--- src/rtl/pwm_multi_ch.sv ---
// Multi-channel PWM generator: one prescaled edge/centre counter shared by CH duty comparators.
// Duty writes land in per-channel shadows and are committed, with the counting mode, at the period boundary.
module pwm_multi_ch #(
  parameter int CH      = 4,
  parameter int WIDTH   = 8,
  parameter int PRESC_W = 8
) (
  input  logic                                   clk,
  input  logic                                   rst_n,
  input  logic                                   ena,
  input  logic                                   cfg_we,
  input  logic [((CH > 1) ? $clog2(CH) : 1)-1:0] cfg_ch,
  input  logic [WIDTH-1:0]                       cfg_duty,
  input  logic [PRESC_W-1:0]                     prescale,
  input  logic                                   center_mode,
  output logic [CH-1:0]                          pwm_out,
  output logic                                   period_tick,
  output logic                                   update_pending
);

  localparam int                CH_W     = (CH > 1) ? $clog2(CH) : 1;
  localparam logic [WIDTH-1:0]  CNT_MAX  = {WIDTH{1'b1}};
  localparam logic [WIDTH-1:0]  CNT_ONE  = WIDTH'(1);
  localparam logic [WIDTH-1:0]  CNT_ZERO = {WIDTH{1'b0}};

  logic [PRESC_W-1:0] r_presc_cnt;
  logic [WIDTH-1:0]   r_cnt;
  logic               r_dir_down;
  logic               r_mode;
  logic [WIDTH-1:0]   r_shadow [CH];
  logic [WIDTH-1:0]   r_active [CH];
  logic [CH-1:0]      r_pending;
  logic [CH-1:0]      r_pwm_out;
  logic               r_period_tick;
  logic               r_update_pending;

  logic               w_tick;
  logic               w_boundary;
  logic [WIDTH-1:0]   w_cnt_nxt;
  logic               w_dir_nxt;
  logic [CH-1:0]      w_sel;
  logic [CH-1:0]      w_pending_nxt;

  // >= rather than == so lowering prescale mid-count never forces a long wrap
  assign w_tick = ena & (r_presc_cnt >= prescale);

  // An out-of-range cfg_ch matches no channel, so such writes fall away naturally
  for (genvar g = 0; g < CH; g++) begin : g_ch
    assign w_sel[g]         = cfg_we & (cfg_ch == CH_W'(g));
    assign w_pending_nxt[g] = w_sel[g] | (r_pending[g] & ~w_boundary);
  end

  // Next counter value, direction and boundary detection for the current mode
  always_comb begin
    w_cnt_nxt  = r_cnt;
    w_dir_nxt  = r_dir_down;
    w_boundary = 1'b0;
    if (!w_tick) begin
      w_cnt_nxt = r_cnt;
    end else if (!r_mode) begin
      w_cnt_nxt  = r_cnt + CNT_ONE;
      w_boundary = (r_cnt == CNT_MAX);
    end else if (r_dir_down || (r_cnt == CNT_MAX)) begin
      w_cnt_nxt  = r_cnt - CNT_ONE;
      w_dir_nxt  = 1'b1;
      w_boundary = (r_cnt == CNT_ONE);
    end else begin
      w_cnt_nxt = r_cnt + CNT_ONE;
    end
    // Both modes sit at 0/up after a boundary, which also covers a restart on mode change
    if (w_boundary) begin
      w_cnt_nxt = CNT_ZERO;
      w_dir_nxt = 1'b0;
    end else begin
      w_dir_nxt = w_dir_nxt;
    end
  end

  // Prescaler, period counter and latched mode; all freeze while ena is low
  always_ff @(posedge clk or negedge rst_n) begin
    if (!rst_n) begin
      r_presc_cnt <= {PRESC_W{1'b0}};
      r_cnt       <= CNT_ZERO;
      r_dir_down  <= 1'b0;
      r_mode      <= 1'b0;
    end else if (ena) begin
      if (w_tick) begin
        r_presc_cnt <= {PRESC_W{1'b0}};
      end else begin
        r_presc_cnt <= r_presc_cnt + PRESC_W'(1);
      end
      r_cnt      <= w_cnt_nxt;
      r_dir_down <= w_dir_nxt;
      if (w_boundary) begin
        r_mode <= center_mode;
      end else begin
        r_mode <= r_mode;
      end
    end else begin
      r_presc_cnt <= r_presc_cnt;
      r_cnt       <= r_cnt;
      r_dir_down  <= r_dir_down;
      r_mode      <= r_mode;
    end
  end

  // Shadow/active duty double buffer; the boundary copies the pre-write shadow
  always_ff @(posedge clk or negedge rst_n) begin
    if (!rst_n) begin
      for (int i = 0; i < CH; i++) begin
        r_shadow[i] <= CNT_ZERO;
        r_active[i] <= CNT_ZERO;
      end
      r_pending <= {CH{1'b0}};
    end else begin
      for (int i = 0; i < CH; i++) begin
        if (w_sel[i]) begin
          r_shadow[i] <= cfg_duty;
        end else begin
          r_shadow[i] <= r_shadow[i];
        end
        if (w_boundary) begin
          r_active[i] <= r_shadow[i];
        end else begin
          r_active[i] <= r_active[i];
        end
      end
      r_pending <= w_pending_nxt;
    end
  end

  // Registered outputs: compare uses the counter value before this edge's update
  always_ff @(posedge clk or negedge rst_n) begin
    if (!rst_n) begin
      r_pwm_out        <= {CH{1'b0}};
      r_period_tick    <= 1'b0;
      r_update_pending <= 1'b0;
    end else begin
      for (int i = 0; i < CH; i++) begin
        r_pwm_out[i] <= ena & (r_cnt < r_active[i]);
      end
      r_period_tick    <= w_boundary;
      r_update_pending <= |w_pending_nxt;
    end
  end

  assign pwm_out        = r_pwm_out;
  assign period_tick    = r_period_tick;
  assign update_pending = r_update_pending;

endmodule

--- config.mk ---
export PLATFORM = ihp-sg13g2
export DESIGN_NAME = pwm_multi_ch
export DESIGN_NICKNAME = d
export VERILOG_FILES = /design/src/rtl/pwm_multi_ch.sv
export SDC_FILE = /design/constraint.sdc
export NUM_CORES = 1
export LEC_CHECK = 0
export BUFFER_PORTS_ARGS = -buffer_cell sg13g2_buf_4
export CAP_MARGIN = 20
export CORE_ASPECT_RATIO = 2
export CORE_UTILIZATION = 60
export CTS_BUF_LIST = sg13g2_buf_16
export CTS_CLUSTER_DIAMETER = 200
export DETAILED_ROUTE_END_ITERATION = 10
export PLACE_DENSITY = 0.79
export SKIP_CTS_REPAIR_TIMING = 1
export SYNTH_ARGS = -nofsm -noshare
export SYNTH_HDL_FRONTEND = slang
export SYNTH_SLANG_ARGS = --single-unit
--- constraint.sdc ---
create_clock -name clk -period 1.85 [get_ports clk]
set_input_delay 0.2775 -clock clk [delete_from_list [all_inputs] [get_ports clk]]
set_output_delay 0.2775 -clock clk [all_outputs]
set_load 0.02 [all_outputs]
Word level (Yosys, flattened, before mapping)
Index checks and enable logic that the tools add are counted.
Widths: inputs -> output; s select.
{"block": "word_totals", "regBits": 92, "latch_bits": 0, "mem_bits_rw": 0, "mem_bits_ro": 0, "out_inout_bits": 6, "wordCells": 68, "memories": 0}
{"block": "op_classes", "add_sub_neg": 3, "mul": 0, "n_div": 0, "magnitude_cmp": 5, "n_eq_ne": 5, "shift": 0, "mux": 12, "bitwise": 18, "reduce_logical": 9}
{"op": "$mux 8", "count": 5}
{"op": "$lt 8x8->1", "count": 4}
{"op": "$add 8x1->8 const B", "count": 2}
{"op": "$and 1x1->1", "count": 13}
{"op": "$eq 8x1->1 const B", "count": 1}
{"op": "$eq 8x8->1 const B", "count": 1}
{"op": "$ge 8x8->1", "count": 1}
{"op": "$sub 8x1->8 const B", "count": 1}
{"op": "$mux 1", "count": 7}
{"op": "$reduce_bool 2->1", "count": 3}
{"op": "$eq 2x2->1 const B", "count": 2}
{"op": "$or 1x1->1", "count": 4}
{"op": "$reduce_and 2->1", "count": 2}
{"op": "$reduce_and 4->1", "count": 1}
{"op": "$reduce_or 4->1", "count": 1}
{"op": "$eq 2x1->1 const B", "count": 1}
{"op": "$logic_not 2->1", "count": 1}
{"op": "$logic_or 1x1->1", "count": 1}
{"op": "$not 1->1", "count": 1}

Logic depth before layout (Yosys ltp)
Gate-level depths: netlist (run 1).
{"block": "depth", "word_depth": 9, "ltp_mapped": 10}

Worst setup path after synthesis (run 1)
OpenSTA, ideal clock, no wires.
{"block": "synth_timing", "kind": "in2reg", "from": "in prescale[0]", "to": "reg r_active[14] in the netlist's numbering", "setup_time_ps": 118, "arrival_time_ps": 1316, "setup_slack_ps": 416, "cell_stages": 9, "n_path_buf": 2, "path_cell_list": "nor2b_2 > a221oi_1 > a221oi_1 > nor3_2 > o21ai_1 > inv_4 > buf_16 > buf_16 > mux2_1"}
{"block": "synth_between", "elab_chain_cells": 3}
{"item": "start, declared", "line": "14", "rtl": "input logic [PRESC_W-1:0] prescale,"}
{"item": "$ge 8x8->1", "line": "45", "rtl": "assign w_tick = ena & (r_presc_cnt >= prescale);"}
{"item": "$and 1x1->1", "line": "45"}
{"item": "$mux 1", "line": "58", "rtl": "if (!w_tick) begin"}
{"item": "end signal, assigned by index", "line": "123", "rtl": "r_active[i] <= r_shadow[i];"}
{"item": "end signal, assigned by index", "line": "125", "rtl": "r_active[i] <= r_active[i];"}
{"item": "end, declared", "line": "31", "rtl": "logic [WIDTH-1:0] r_active [CH];"}
Every way passes these cells.
A chain may end at the register's enable or synchronous reset.

Final worst setup path (run 1)
{"block": "layout_timing", "from": "reg r_presc_cnt[2]", "to": "reg r_active[26] in the netlist's numbering"}
{"block": "layout_between", "elab_chain_cells": 3}
{"item": "start, declared", "line": "26", "rtl": "logic [PRESC_W-1:0] r_presc_cnt;"}
{"item": "start signal, assigned", "line": "82", "rtl": "r_presc_cnt <= {PRESC_W{1'b0}};"}
{"item": "start signal, assigned", "line": "88", "rtl": "r_presc_cnt <= {PRESC_W{1'b0}};"}
{"item": "start signal, assigned", "line": "90", "rtl": "r_presc_cnt <= r_presc_cnt + PRESC_W'(1);"}
{"item": "$ge 8x8->1", "line": "45"}
{"item": "$and 1x1->1", "line": "45"}
{"item": "$mux 1", "line": "58"}
Every way passes these cells.

==> results of run 1 <==
==> report_power, final <==
| group | total, mW | internal [mW] | switching [mW] |
|---|---|---|---|
| clock network | 1.90 | 1.33 | 0.573 |
| registers | 3.08 | 2.95 | 0.129 |
| logic | 0.455 | 0.229 | 0.226 |
==> cells in the final DEF, fill, tap and decap left out, types with 2 or more instances in the layout <==
cell type	synthesis	final
buf_2	1	2
buf_4	0	28
and2_1	8	8
nand3_1	5	5
a22oi_1	6	6
nand2_1	15	15
a221oi_1	13	13
o21ai_1	43	43
mux2_1	65	65
nor2b_1	12	12
inv_2	2	2
dfrbpq_1	92	92
xor2_1	3	3
xnor2_1	9	9
buf_16	3	17
nor2_1	11	11
nand4_1	2	2
a21o_1	10	10
a21oi_1	12	12
nand2b_2	2	2
nor4_1	2	2
and3_1	2	2
nand2b_1	19	19
inv_1	25	29
buf_1	14	36
or2_1	2	2
nor3_1	10	10
==> state kept, by name, indices dropped and copies added, names as in the netlist <==
name / cells
r_dir_down: 1
period_tick: 1
r_mode: 1
r_cnt: 8
pwm_out: 4
r_active: 32
r_pending: 4
update_pending: 1
r_presc_cnt: 8
r_shadow: 32
==> cells by family after synthesis <==
kind of cell | share of synthesized area (%)
simple gates | 10.8
xor+xnor | 2.14
flops | 55.5
compound gates | 10.8
buf+inv | 6.19
mux | 14.5
==> routing by layer <==
metal | routed length (um) | track usage, % | vias up
Metal5 | 0 | 0 | -
Metal3 | 4410 | 10.0 | 126
Metal4 | 1220 | 1.52 | 0
Metal1 | - | - | 1603
Metal2 | 7030 | 22.1 | 1328
==> area by class of cell <==
cell class                 count  share of cell area, %
clock buffer                  17                   8.33
clock inverter                 4                  0.235
inverter                      28                   1.74
multi-input combinational    257                   33.6
sequential                    92                   48.7
timing repair buffer          66                   7.41
==> final timing paths <==
path / from / endpoint / cells after the start
max: r_presc_cnt[2]$_DFFE_PN0P_ / r_active[26]$_DFFE_PN0P_ / 8
min in group asynchronous: rst_n / r_active[16]$_DFFE_PN0P_ / 1
max in group asynchronous: rst_n / r_shadow[28]$_DFFE_PN0P_ / 3
min reg2reg: r_pending[3]$_DFF_PN0_ / r_pending[3]$_DFF_PN0_ / 2
min: center_mode / r_mode$_DFFE_PN0P_ / 2
max reg2reg: r_presc_cnt[2]$_DFFE_PN0P_ / r_active[26]$_DFFE_PN0P_ / 8
==> flow_metrics.py, run 1 <==
metrics = {
    "run_status": {
        "outcome": "complete, but fails checks",
        "violations": "max-fanout violations",
    },
    "critical_path": {
        "critPathBufInv": 2,
        "crit_slowest_cell": "dfrbpq_1",
        "reg2reg_slack_ns": 0.19,
        "crit_type": "reg2reg",
        "path_max_fanout": 8,
        "worstSetupEndpointType": "register",
        "crit_chain": "nand2b_1, o21ai_1, a221oi_1, nor3_2, o21ai_1, inv_4, buf_1, mux2_1",
        "required_ns": 1.95,
        "path_delay_family": "compound AO/OA/AOI/OAI gates",
        "start_kind": "register",
        "worst_path_largest_cell_delay_ns": 0.23,
        "cp.arrival_ns": 1.76,
        "crit_top_cell": "o21ai_1",
    },
    "floorplan": {
        "ios": 29,
        "die_h_um": 200,
        "row_count": 43,
        "core_area_um2": 13300,
        "initial_core_util_pct": 61.2,
        "dieWidth_um": 117,
        "dieArea_um2": 23400,
        "taps": 0,
    },
    "timing": {
        "setup_ws_ns": 0.187,
        "period_share_pct": 89.9,
        "drv_fanout": 1,
        "whs_ns": 0.257,
        "setup_viol": 0,
        "worst_pin_slew_ns": 0.285,
        "fin_skew_ns": 0.00732,
        "rsz0062_at_grt": "false",
        "setup_tns_ns": 0,
        "period_needed_ns": 1.66,
        "slew_headroom_pct": 88.6,
        "fmax_ghz": 0.601,
        "report.final.hold_viol_count": 0,
        "slew_violations": 0,
    },
    "detailed_routing": {
        "wl_per_cell_um": 27.3,
        "routed_wl_mm": 12.7,
        "routed_via_density": 6.59,
        "first_pass_iters": 4,
        "postRouteAntennaNets": 0,
        "post-route-drc-count": 0,
        "drt-initial-drc-count": 149,
        "num_vias": 3057,
    },
    "power_and_ir_drop": {
        "p_leak_nw": 320,
        "total_power_mw": 5.44,
        "power_density_nw_per_um2": 588,
        "ir_drop_v": 0.00896,
    },
    "cells_and_area": {
        "syn2layout_area_growth_pct": 14.0,
        "instances_no_fill": 464,
        "fillers": 581,
        "multi_input_area_um2": 3110,
        "seq_area_um2": 4510,
        "fin_area_um2": 9260,
        "utilization_pct": 69.8,
        "final_nets": 485,
        "drive_above_1_share_pct": 11.9,
        "antennaDiodeCount": 0,
    },
    "synth": {
        "yosysWarnings": 1,
        "ys_ff_latch": 92,
        "netlist_top_cells_count": "92 x dfrbpq_1, 65 x mux2_1, 43 x o21ai_1",
        "synth_area_leaders": "dfrbpq_1 55%, mux2_1 15%, o21ai_1 4.8%",
        "syn_inst": 399,
        "avgSynthCellArea_um2": 20.4,
        "yosys.area.top_type_share_pct": 55.5,
        "syn_area_um2": 8120,
        "syn_nets": 422,
        "yosysMostFrequentCell": "dfrbpq_1",
        "synth_cell_types": 34,
        "yosysSeqAreaShare_pct": 55.5,
        "synth_flop_cell": "dfrbpq_1",
        "yosysTopAreaCell": "dfrbpq_1",
    },
    "place": {
        "pre_cts_ws_ns": 0.0973,
        "place.gp.congestion": 0.482,
        "place_area_um2": 8470,
        "port_buffers": 28,
        "hpwl_mm": 9.93,
        "place_inst": 443,
    },
    "clock_network": {
        "cts_tree": "done",
        "clk_path_buf_depth": 2,
        "numCtsBuffers": 17,
        "cts_max_level": 4,
        "clk_pin_slew_ns": 0.02,
        "cts-root-buf": "buf_16",
        "cts.sinks": 92,
        "clkLatencyLatePin_ns": 0.21,
    },
    "global_route": {
        "grt_overflow": 0,
        "antenna_found_initial": 0,
        "grt_usage_pct": 7.95,
        "grt_pass1_vias": 3041,
        "grt_max_degree": 17,
        "grt_pass1_wl_mm": 19.9,
    },
    "run": {
        "drv_cap": 0,
    },
    "hold_path": {
        "min_path_type": "in2reg",
    },
}
Power figures use the tool's default switching activity.
==> inputs of run 2 (changes only) <==
- CORE_UTILIZATION: 60 -> 54
- PLACE_DENSITY: 0.79 -> 0.75
- clock period: 1.85 -> 1.5 ns (I/O delays scaled with it)
==> flow_metrics.py, run 2 (synthesis results as in run 1) <==
metrics = {
    "critical_path": {
        "cp-endpoint": "r_active[10]$_DFFE_PN0P_",
        "timing.rr.start": "r_cnt[3]$_DFFE_PN0P_",
        "cp-startpoint": "r_cnt[3]$_DFFE_PN0P_",
        "required_ns": 1.60,
        "start_kind": "register",
        "r2r-end": "r_active[10]$_DFFE_PN0P_",
        "reg2reg_slack_ns": 0.08,
        "r2r.worst_path.cells": 9,
        "crit_type": "reg2reg",
        "worstSetupEndpointType": "register",
        "cp.arrival_ns": 1.51,
        "path_max_fanout": 8,
    },
    "detailed_routing": {
        "drt-initial-drc-count": 151,
        "post-route-drc-count": 0,
        "routed_wl_mm": 12.6,
        "routed_via_density": 6.43,
        "postRouteAntennaNets": 0,
        "first_pass_iters": 5,
        "wl_per_cell_um": 26.4,
        "num_vias": 3059,
    },
    "timing": {
        "drv_fanout": 1,
        "setup_viol": 0,
        "slew_headroom_pct": 87.9,
        "slew_violations": 0,
        "period_share_pct": 94.5,
        "setup_ws_ns": 0.0827,
        "report.final.hold_viol_count": 0,
        "fin_skew_ns": 0.00571,
        "period_needed_ns": 1.42,
        "setup_tns_ns": 0,
        "worst_pin_slew_ns": 0.302,
        "fmax_ghz": 0.706,
    },
    "run": {
        "drv_cap": 0,
    },
    "power_and_ir_drop": {
        "ir_drop_v": 0.0136,
        "seq_power_share_pct": 56.1,
        "p_sw_share_pct": 17.0,
        "p_leak_nw": 402,
        "clock_power_share_pct": 34.9,
        "internal_power_mw": 5.59,
        "switchingPower_mw": 1.14,
        "total_power_mw": 6.73,
        "power_density_nw_per_um2": 715,
        "combPwrFrac_pct": 9.0,
    },
    "cells_and_area": {
        "top_regs": "r_active (32), r_shadow (32)",
        "fin_area_um2": 9420,
        "final_nets": 497,
        "instances_no_fill": 476,
        "drive_above_1_share_pct": 13.9,
        "final_common_cell": "dfrbpq_1",
        "layout_common_cells": "90 x dfrbpq_1, 65 x mux2_1, 43 x o21ai_1, 39 x buf_1, 32 x buf_4",
        "syn2layout_area_growth_pct": 15.9,
        "antennaDiodeCount": 0,
    },
    "floorplan": {
        "row_count": 45,
        "dieWidth_um": 122,
        "die_h_um": 208,
        "dieArea_um2": 25400,
        "core_area_um2": 14700,
        "taps": 0,
        "ios": 29,
        "initial_core_util_pct": 55.3,
    },
    "run_status": {
        "outcome": "complete, but fails checks",
        "violations": "max-fanout violations",
    },
    "global_route": {
        "grt_pass1_vias": 2990,
        "grt_usage_pct": 7.19,
        "grt_overflow": 0,
        "grt_pass1_wl_mm": 19.9,
        "antenna_found_initial": 0,
        "grt_max_degree": 17,
    },
    "clock_network": {
        "numCtsBuffers": 17,
        "clk_pin_slew_ns": 0.02,
        "clk_path_buf_depth": 2,
        "cts_tree": "done",
        "cts-root-buf": "buf_16",
        "clkLatencyLatePin_ns": 0.22,
        "cts_max_level": 4,
        "cts.sinks": 92,
    },
    "place": {
        "port_buffers": 28,
        "pre_cts_ws_ns": 0.0221,
        "place_inst": 454,
        "hpwl_mm": 10.1,
        "place.gp.congestion": 0.483,
        "place_area_um2": 8610,
    },
    "hold_path": {
        "min_path_type": "in2reg",
    },
}
[run 2: changes by cell type in the layout (fill, tap and decap cells not counted), sizes merged]
cell / previous run / this run
buf: 83 / 95
[run 2: worst min-delay path by stage]
stage | start | endpoint | slack [ns] | cells past startpoint
6_report | center_mode | r_mode$_DFFE_PN0P_ | 0.20 | 2
5_1_grt | center_mode | r_mode$_DFFE_PN0P_ | 0.18 | 2
4_1_cts | center_mode | r_mode$_DFFE_PN0P_ | 0.18 | 2
3_5_place_dp | r_pending[3]$_DFF_PN0_ | r_pending[3]$_DFF_PN0_ | 0.30 | 2
3_3_place_gp | r_pending[3]$_DFF_PN0_ | r_pending[3]$_DFF_PN0_ | 0.29 | 2
2_1_floorplan | r_pending[3]$_DFF_PN0_ | r_pending[3]$_DFF_PN0_ | 0.28 | 2
[run 2: power groups by stage]
stage	sequential (mW)	clock [mW]	combinational, mW
3_3_place_gp	3.79	0	0.582
6_report	3.78	2.35	0.605
3_5_place_dp	3.80	0	0.603
2_1_floorplan	3.74	0	0.478
4_1_cts	3.78	2.38	0.608
5_1_grt	3.80	2.46	0.674
[run 2: area by class of cell]
| cell class | instances | area, um^2 |
|---|---|---|
| multi-input cells | 257 | 3110 |
| inverters | 28 | 161 |
| fillers | 692 | 5280 |
| clock buffers | 17 | 771 |
| flip-flops and latches | 92 | 4510 |
| repair buffers | 78 | 840 |
| clock inverters | 4 | 21.8 |
[run 2: critical path, cell delays in order (launching register included)]
cell and delay [ns]:
dfrbpq_1 0.20, and4_1 0.20, nand3_1 0.13, and2_1 0.10, a21oi_1 0.09, o21ai_1 0.13, inv_4 0.05, buf_4 0.10
buf_4 0.12, mux2_1 0.17
[run 2: layer usage]
| layer | up-vias | wire, um | global-route usage [%] |
|---|---|---|---|
| Metal1 | 1627 | - | - |
| Metal5 | - | 0 | 0 |
| Metal2 | 1323 | 7590 | 20.9 |
| Metal4 | 0 | 679 | 0.507 |
| Metal3 | 109 | 4310 | 8.65 |
[run 2: metrics by stage]
stage / hold slack (ns) / utilization (%)
2_1_floorplan: 0.277 / -
3_3_place_gp: 0.291 / 58.6
3_5_place_dp: 0.303 / 58.6
4_1_cts: 0.180 / 64.0
5_1_grt: 0.184 / 64.1
6_report: 0.203 / 64.1
==> inputs of run 3 (changes only) <==
- PLACE_DENSITY: 0.75 -> 0.8
==> flow_metrics.py, run 3 (synthesis results as in run 1) <==
metrics = {
    "cells_and_area": {
        "final_nets": 502,
        "syn2layout_area_growth_pct": 16.0,
        "fillers": 686,
        "final_common_cell": "dfrbpq_1",
        "top_regs": "r_active (32), r_shadow (32)",
        "layout_common_cells": "90 x dfrbpq_1, 65 x mux2_1, 45 x buf_1, 43 x o21ai_1, 32 x buf_4",
        "drive_above_1_share_pct": 13.5,
        "antennaDiodeCount": 0,
    },
    "global_route": {
        "antenna_found_initial": 0,
        "grt_pass1_wl_mm": 21.3,
        "grt_usage_pct": 7.63,
        "grt_overflow": 0,
        "grt_pass1_vias": 3119,
        "grt_max_degree": 17,
    },
    "floorplan": {
        "taps": 0,
        "core_area_um2": 14700,
        "initial_core_util_pct": 55.3,
        "die_h_um": 208,
        "dieWidth_um": 122,
        "ios": 29,
        "row_count": 45,
        "dieArea_um2": 25400,
    },
    "clock_network": {
        "numCtsBuffers": 17,
        "cts.sinks": 92,
        "cts_tree": "done",
        "cts_max_level": 4,
        "clkLatencyLatePin_ns": 0.21,
        "cts-root-buf": "buf_16",
        "clk_pin_slew_ns": 0.02,
        "clk_path_buf_depth": 2,
    },
    "timing": {
        "slew_violations": 0,
        "setup_tns_ns": 0,
        "drv_fanout": 1,
        "report.final.hold_viol_count": 0,
        "fin_skew_ns": 0.00817,
        "setup_ws_ns": 0.0842,
        "fmax_ghz": 0.706,
        "whs_ns": 0.211,
        "period_share_pct": 94.4,
        "rsz0062_at_grt": "true",
        "period_needed_ns": 1.42,
        "setup_viol": 0,
        "slew_headroom_pct": 87.5,
        "worst_pin_slew_ns": 0.314,
    },
    "hold_path": {
        "min_path_type": "in2reg",
        "hold_end": "update_pending$_DFF_PN0_",
        "hold_depth": 3,
        "min-delay-start": "cfg_we",
    },
    "detailed_routing": {
        "post-route-drc-count": 0,
        "first_pass_iters": 4,
        "routed_via_density": 6.65,
        "routed_wl_mm": 13.5,
        "postRouteAntennaNets": 0,
        "wl_per_cell_um": 28.0,
        "num_vias": 3198,
        "drt-initial-drc-count": 173,
    },
    "power_and_ir_drop": {
        "p_leak_nw": 401,
        "ir_drop_v": 0.00447,
        "p_sw_share_pct": 17.3,
        "combPwrFrac_pct": 9.4,
        "switchingPower_mw": 1.17,
        "clock_power_share_pct": 34.6,
        "seq_power_share_pct": 56.0,
        "power_density_nw_per_um2": 718,
        "internal_power_mw": 5.60,
    },
    "critical_path": {
        "r2r-end": "r_active[12]$_DFFE_PN0P_",
        "path_max_fanout": 7,
        "reg2reg_slack_ns": 0.08,
        "required_ns": 1.59,
        "worstSetupEndpointType": "register",
        "timing.rr.start": "r_presc_cnt[2]$_DFFE_PN0P_",
        "start_kind": "register",
        "r2r.worst_path.cells": 8,
        "cp.arrival_ns": 1.51,
        "crit_type": "reg2reg",
    },
    "place": {
        "hpwl_mm": 10.5,
        "pre_cts_ws_ns": 0.0286,
        "port_buffers": 28,
        "place.gp.congestion": 0.502,
    },
    "run_status": {
        "outcome": "complete, but fails checks",
        "violations": "max-fanout violations",
    },
    "run": {
        "drv_cap": 0,
    },
}
## run 3: worst max-delay path by stage
stage                                           from                        to  cells past startpoint
after global routing      r_presc_cnt[2]$_DFFE_PN0P_   r_active[5]$_DFFE_PN0P_                      8
after CTS                 r_presc_cnt[2]$_DFFE_PN0P_  r_active[24]$_DFFE_PN0P_                      8
after detailed placement                 prescale[0]   r_active[3]$_DFFE_PN0P_                      9
after global placement                   prescale[0]  r_active[11]$_DFFE_PN0P_                      9
final                     r_presc_cnt[2]$_DFFE_PN0P_  r_active[12]$_DFFE_PN0P_                      8
after floorplan           r_presc_cnt[2]$_DFFE_PN0P_  r_active[21]$_DFFE_PN0P_                     10
## run 3: layer usage
metal	track usage (%)	routed length, um	up-vias
Metal1	-	-	1627
Metal2	21.8	8080	1431
Metal3	9.01	4400	136
Metal4	1.18	986	4
Metal5	0	2	-
## run 3: stage by stage
step | utilization [%] | cells | power [mW] | instance area, um^2
after detailed placement | 58.4 | 456 | 4.43 | 8590
after CTS | 63.8 | 477 | 6.79 | 9380
after floorplan | - | 399 | 4.22 | 8120
final | 64.1 | 481 | 6.77 | 9420
after global placement | 58.4 | 456 | 4.38 | 8590
after global routing | 64.1 | 481 | 6.97 | 9420
## run 3: final cells by class
class                           count  area (um^2)  share of cell area [%]
Timing Repair Buffer               83          846                    8.97
Multi-Input combinational cell    257         3110                    33.0
Inverter                           28          161                    1.71
Sequential cell                    92         4510                    47.9
Clock inverter                      4         21.8                   0.231
Clock buffer                       17          771                    8.18
## run 3: power by group through the flow
stage	clock network, mW	logic [mW]	registers (mW)
after floorplan	0	0.478	3.74
after global placement	0	0.582	3.80
after detailed placement	0	0.613	3.81
after CTS	2.37	0.621	3.79
after global routing	2.45	0.695	3.82
final	2.34	0.634	3.79
## run 3: worst max-delay path, stage by stage, from the launching register on
cell and delay [ns]:
dfrbpq_2 0.22, xor2_1 0.12, a221oi_1 0.05, a221oi_1 0.22, nor3_2 0.09, o21ai_1 0.19, inv_4 0.10, buf_1 0.15
mux2_1 0.17
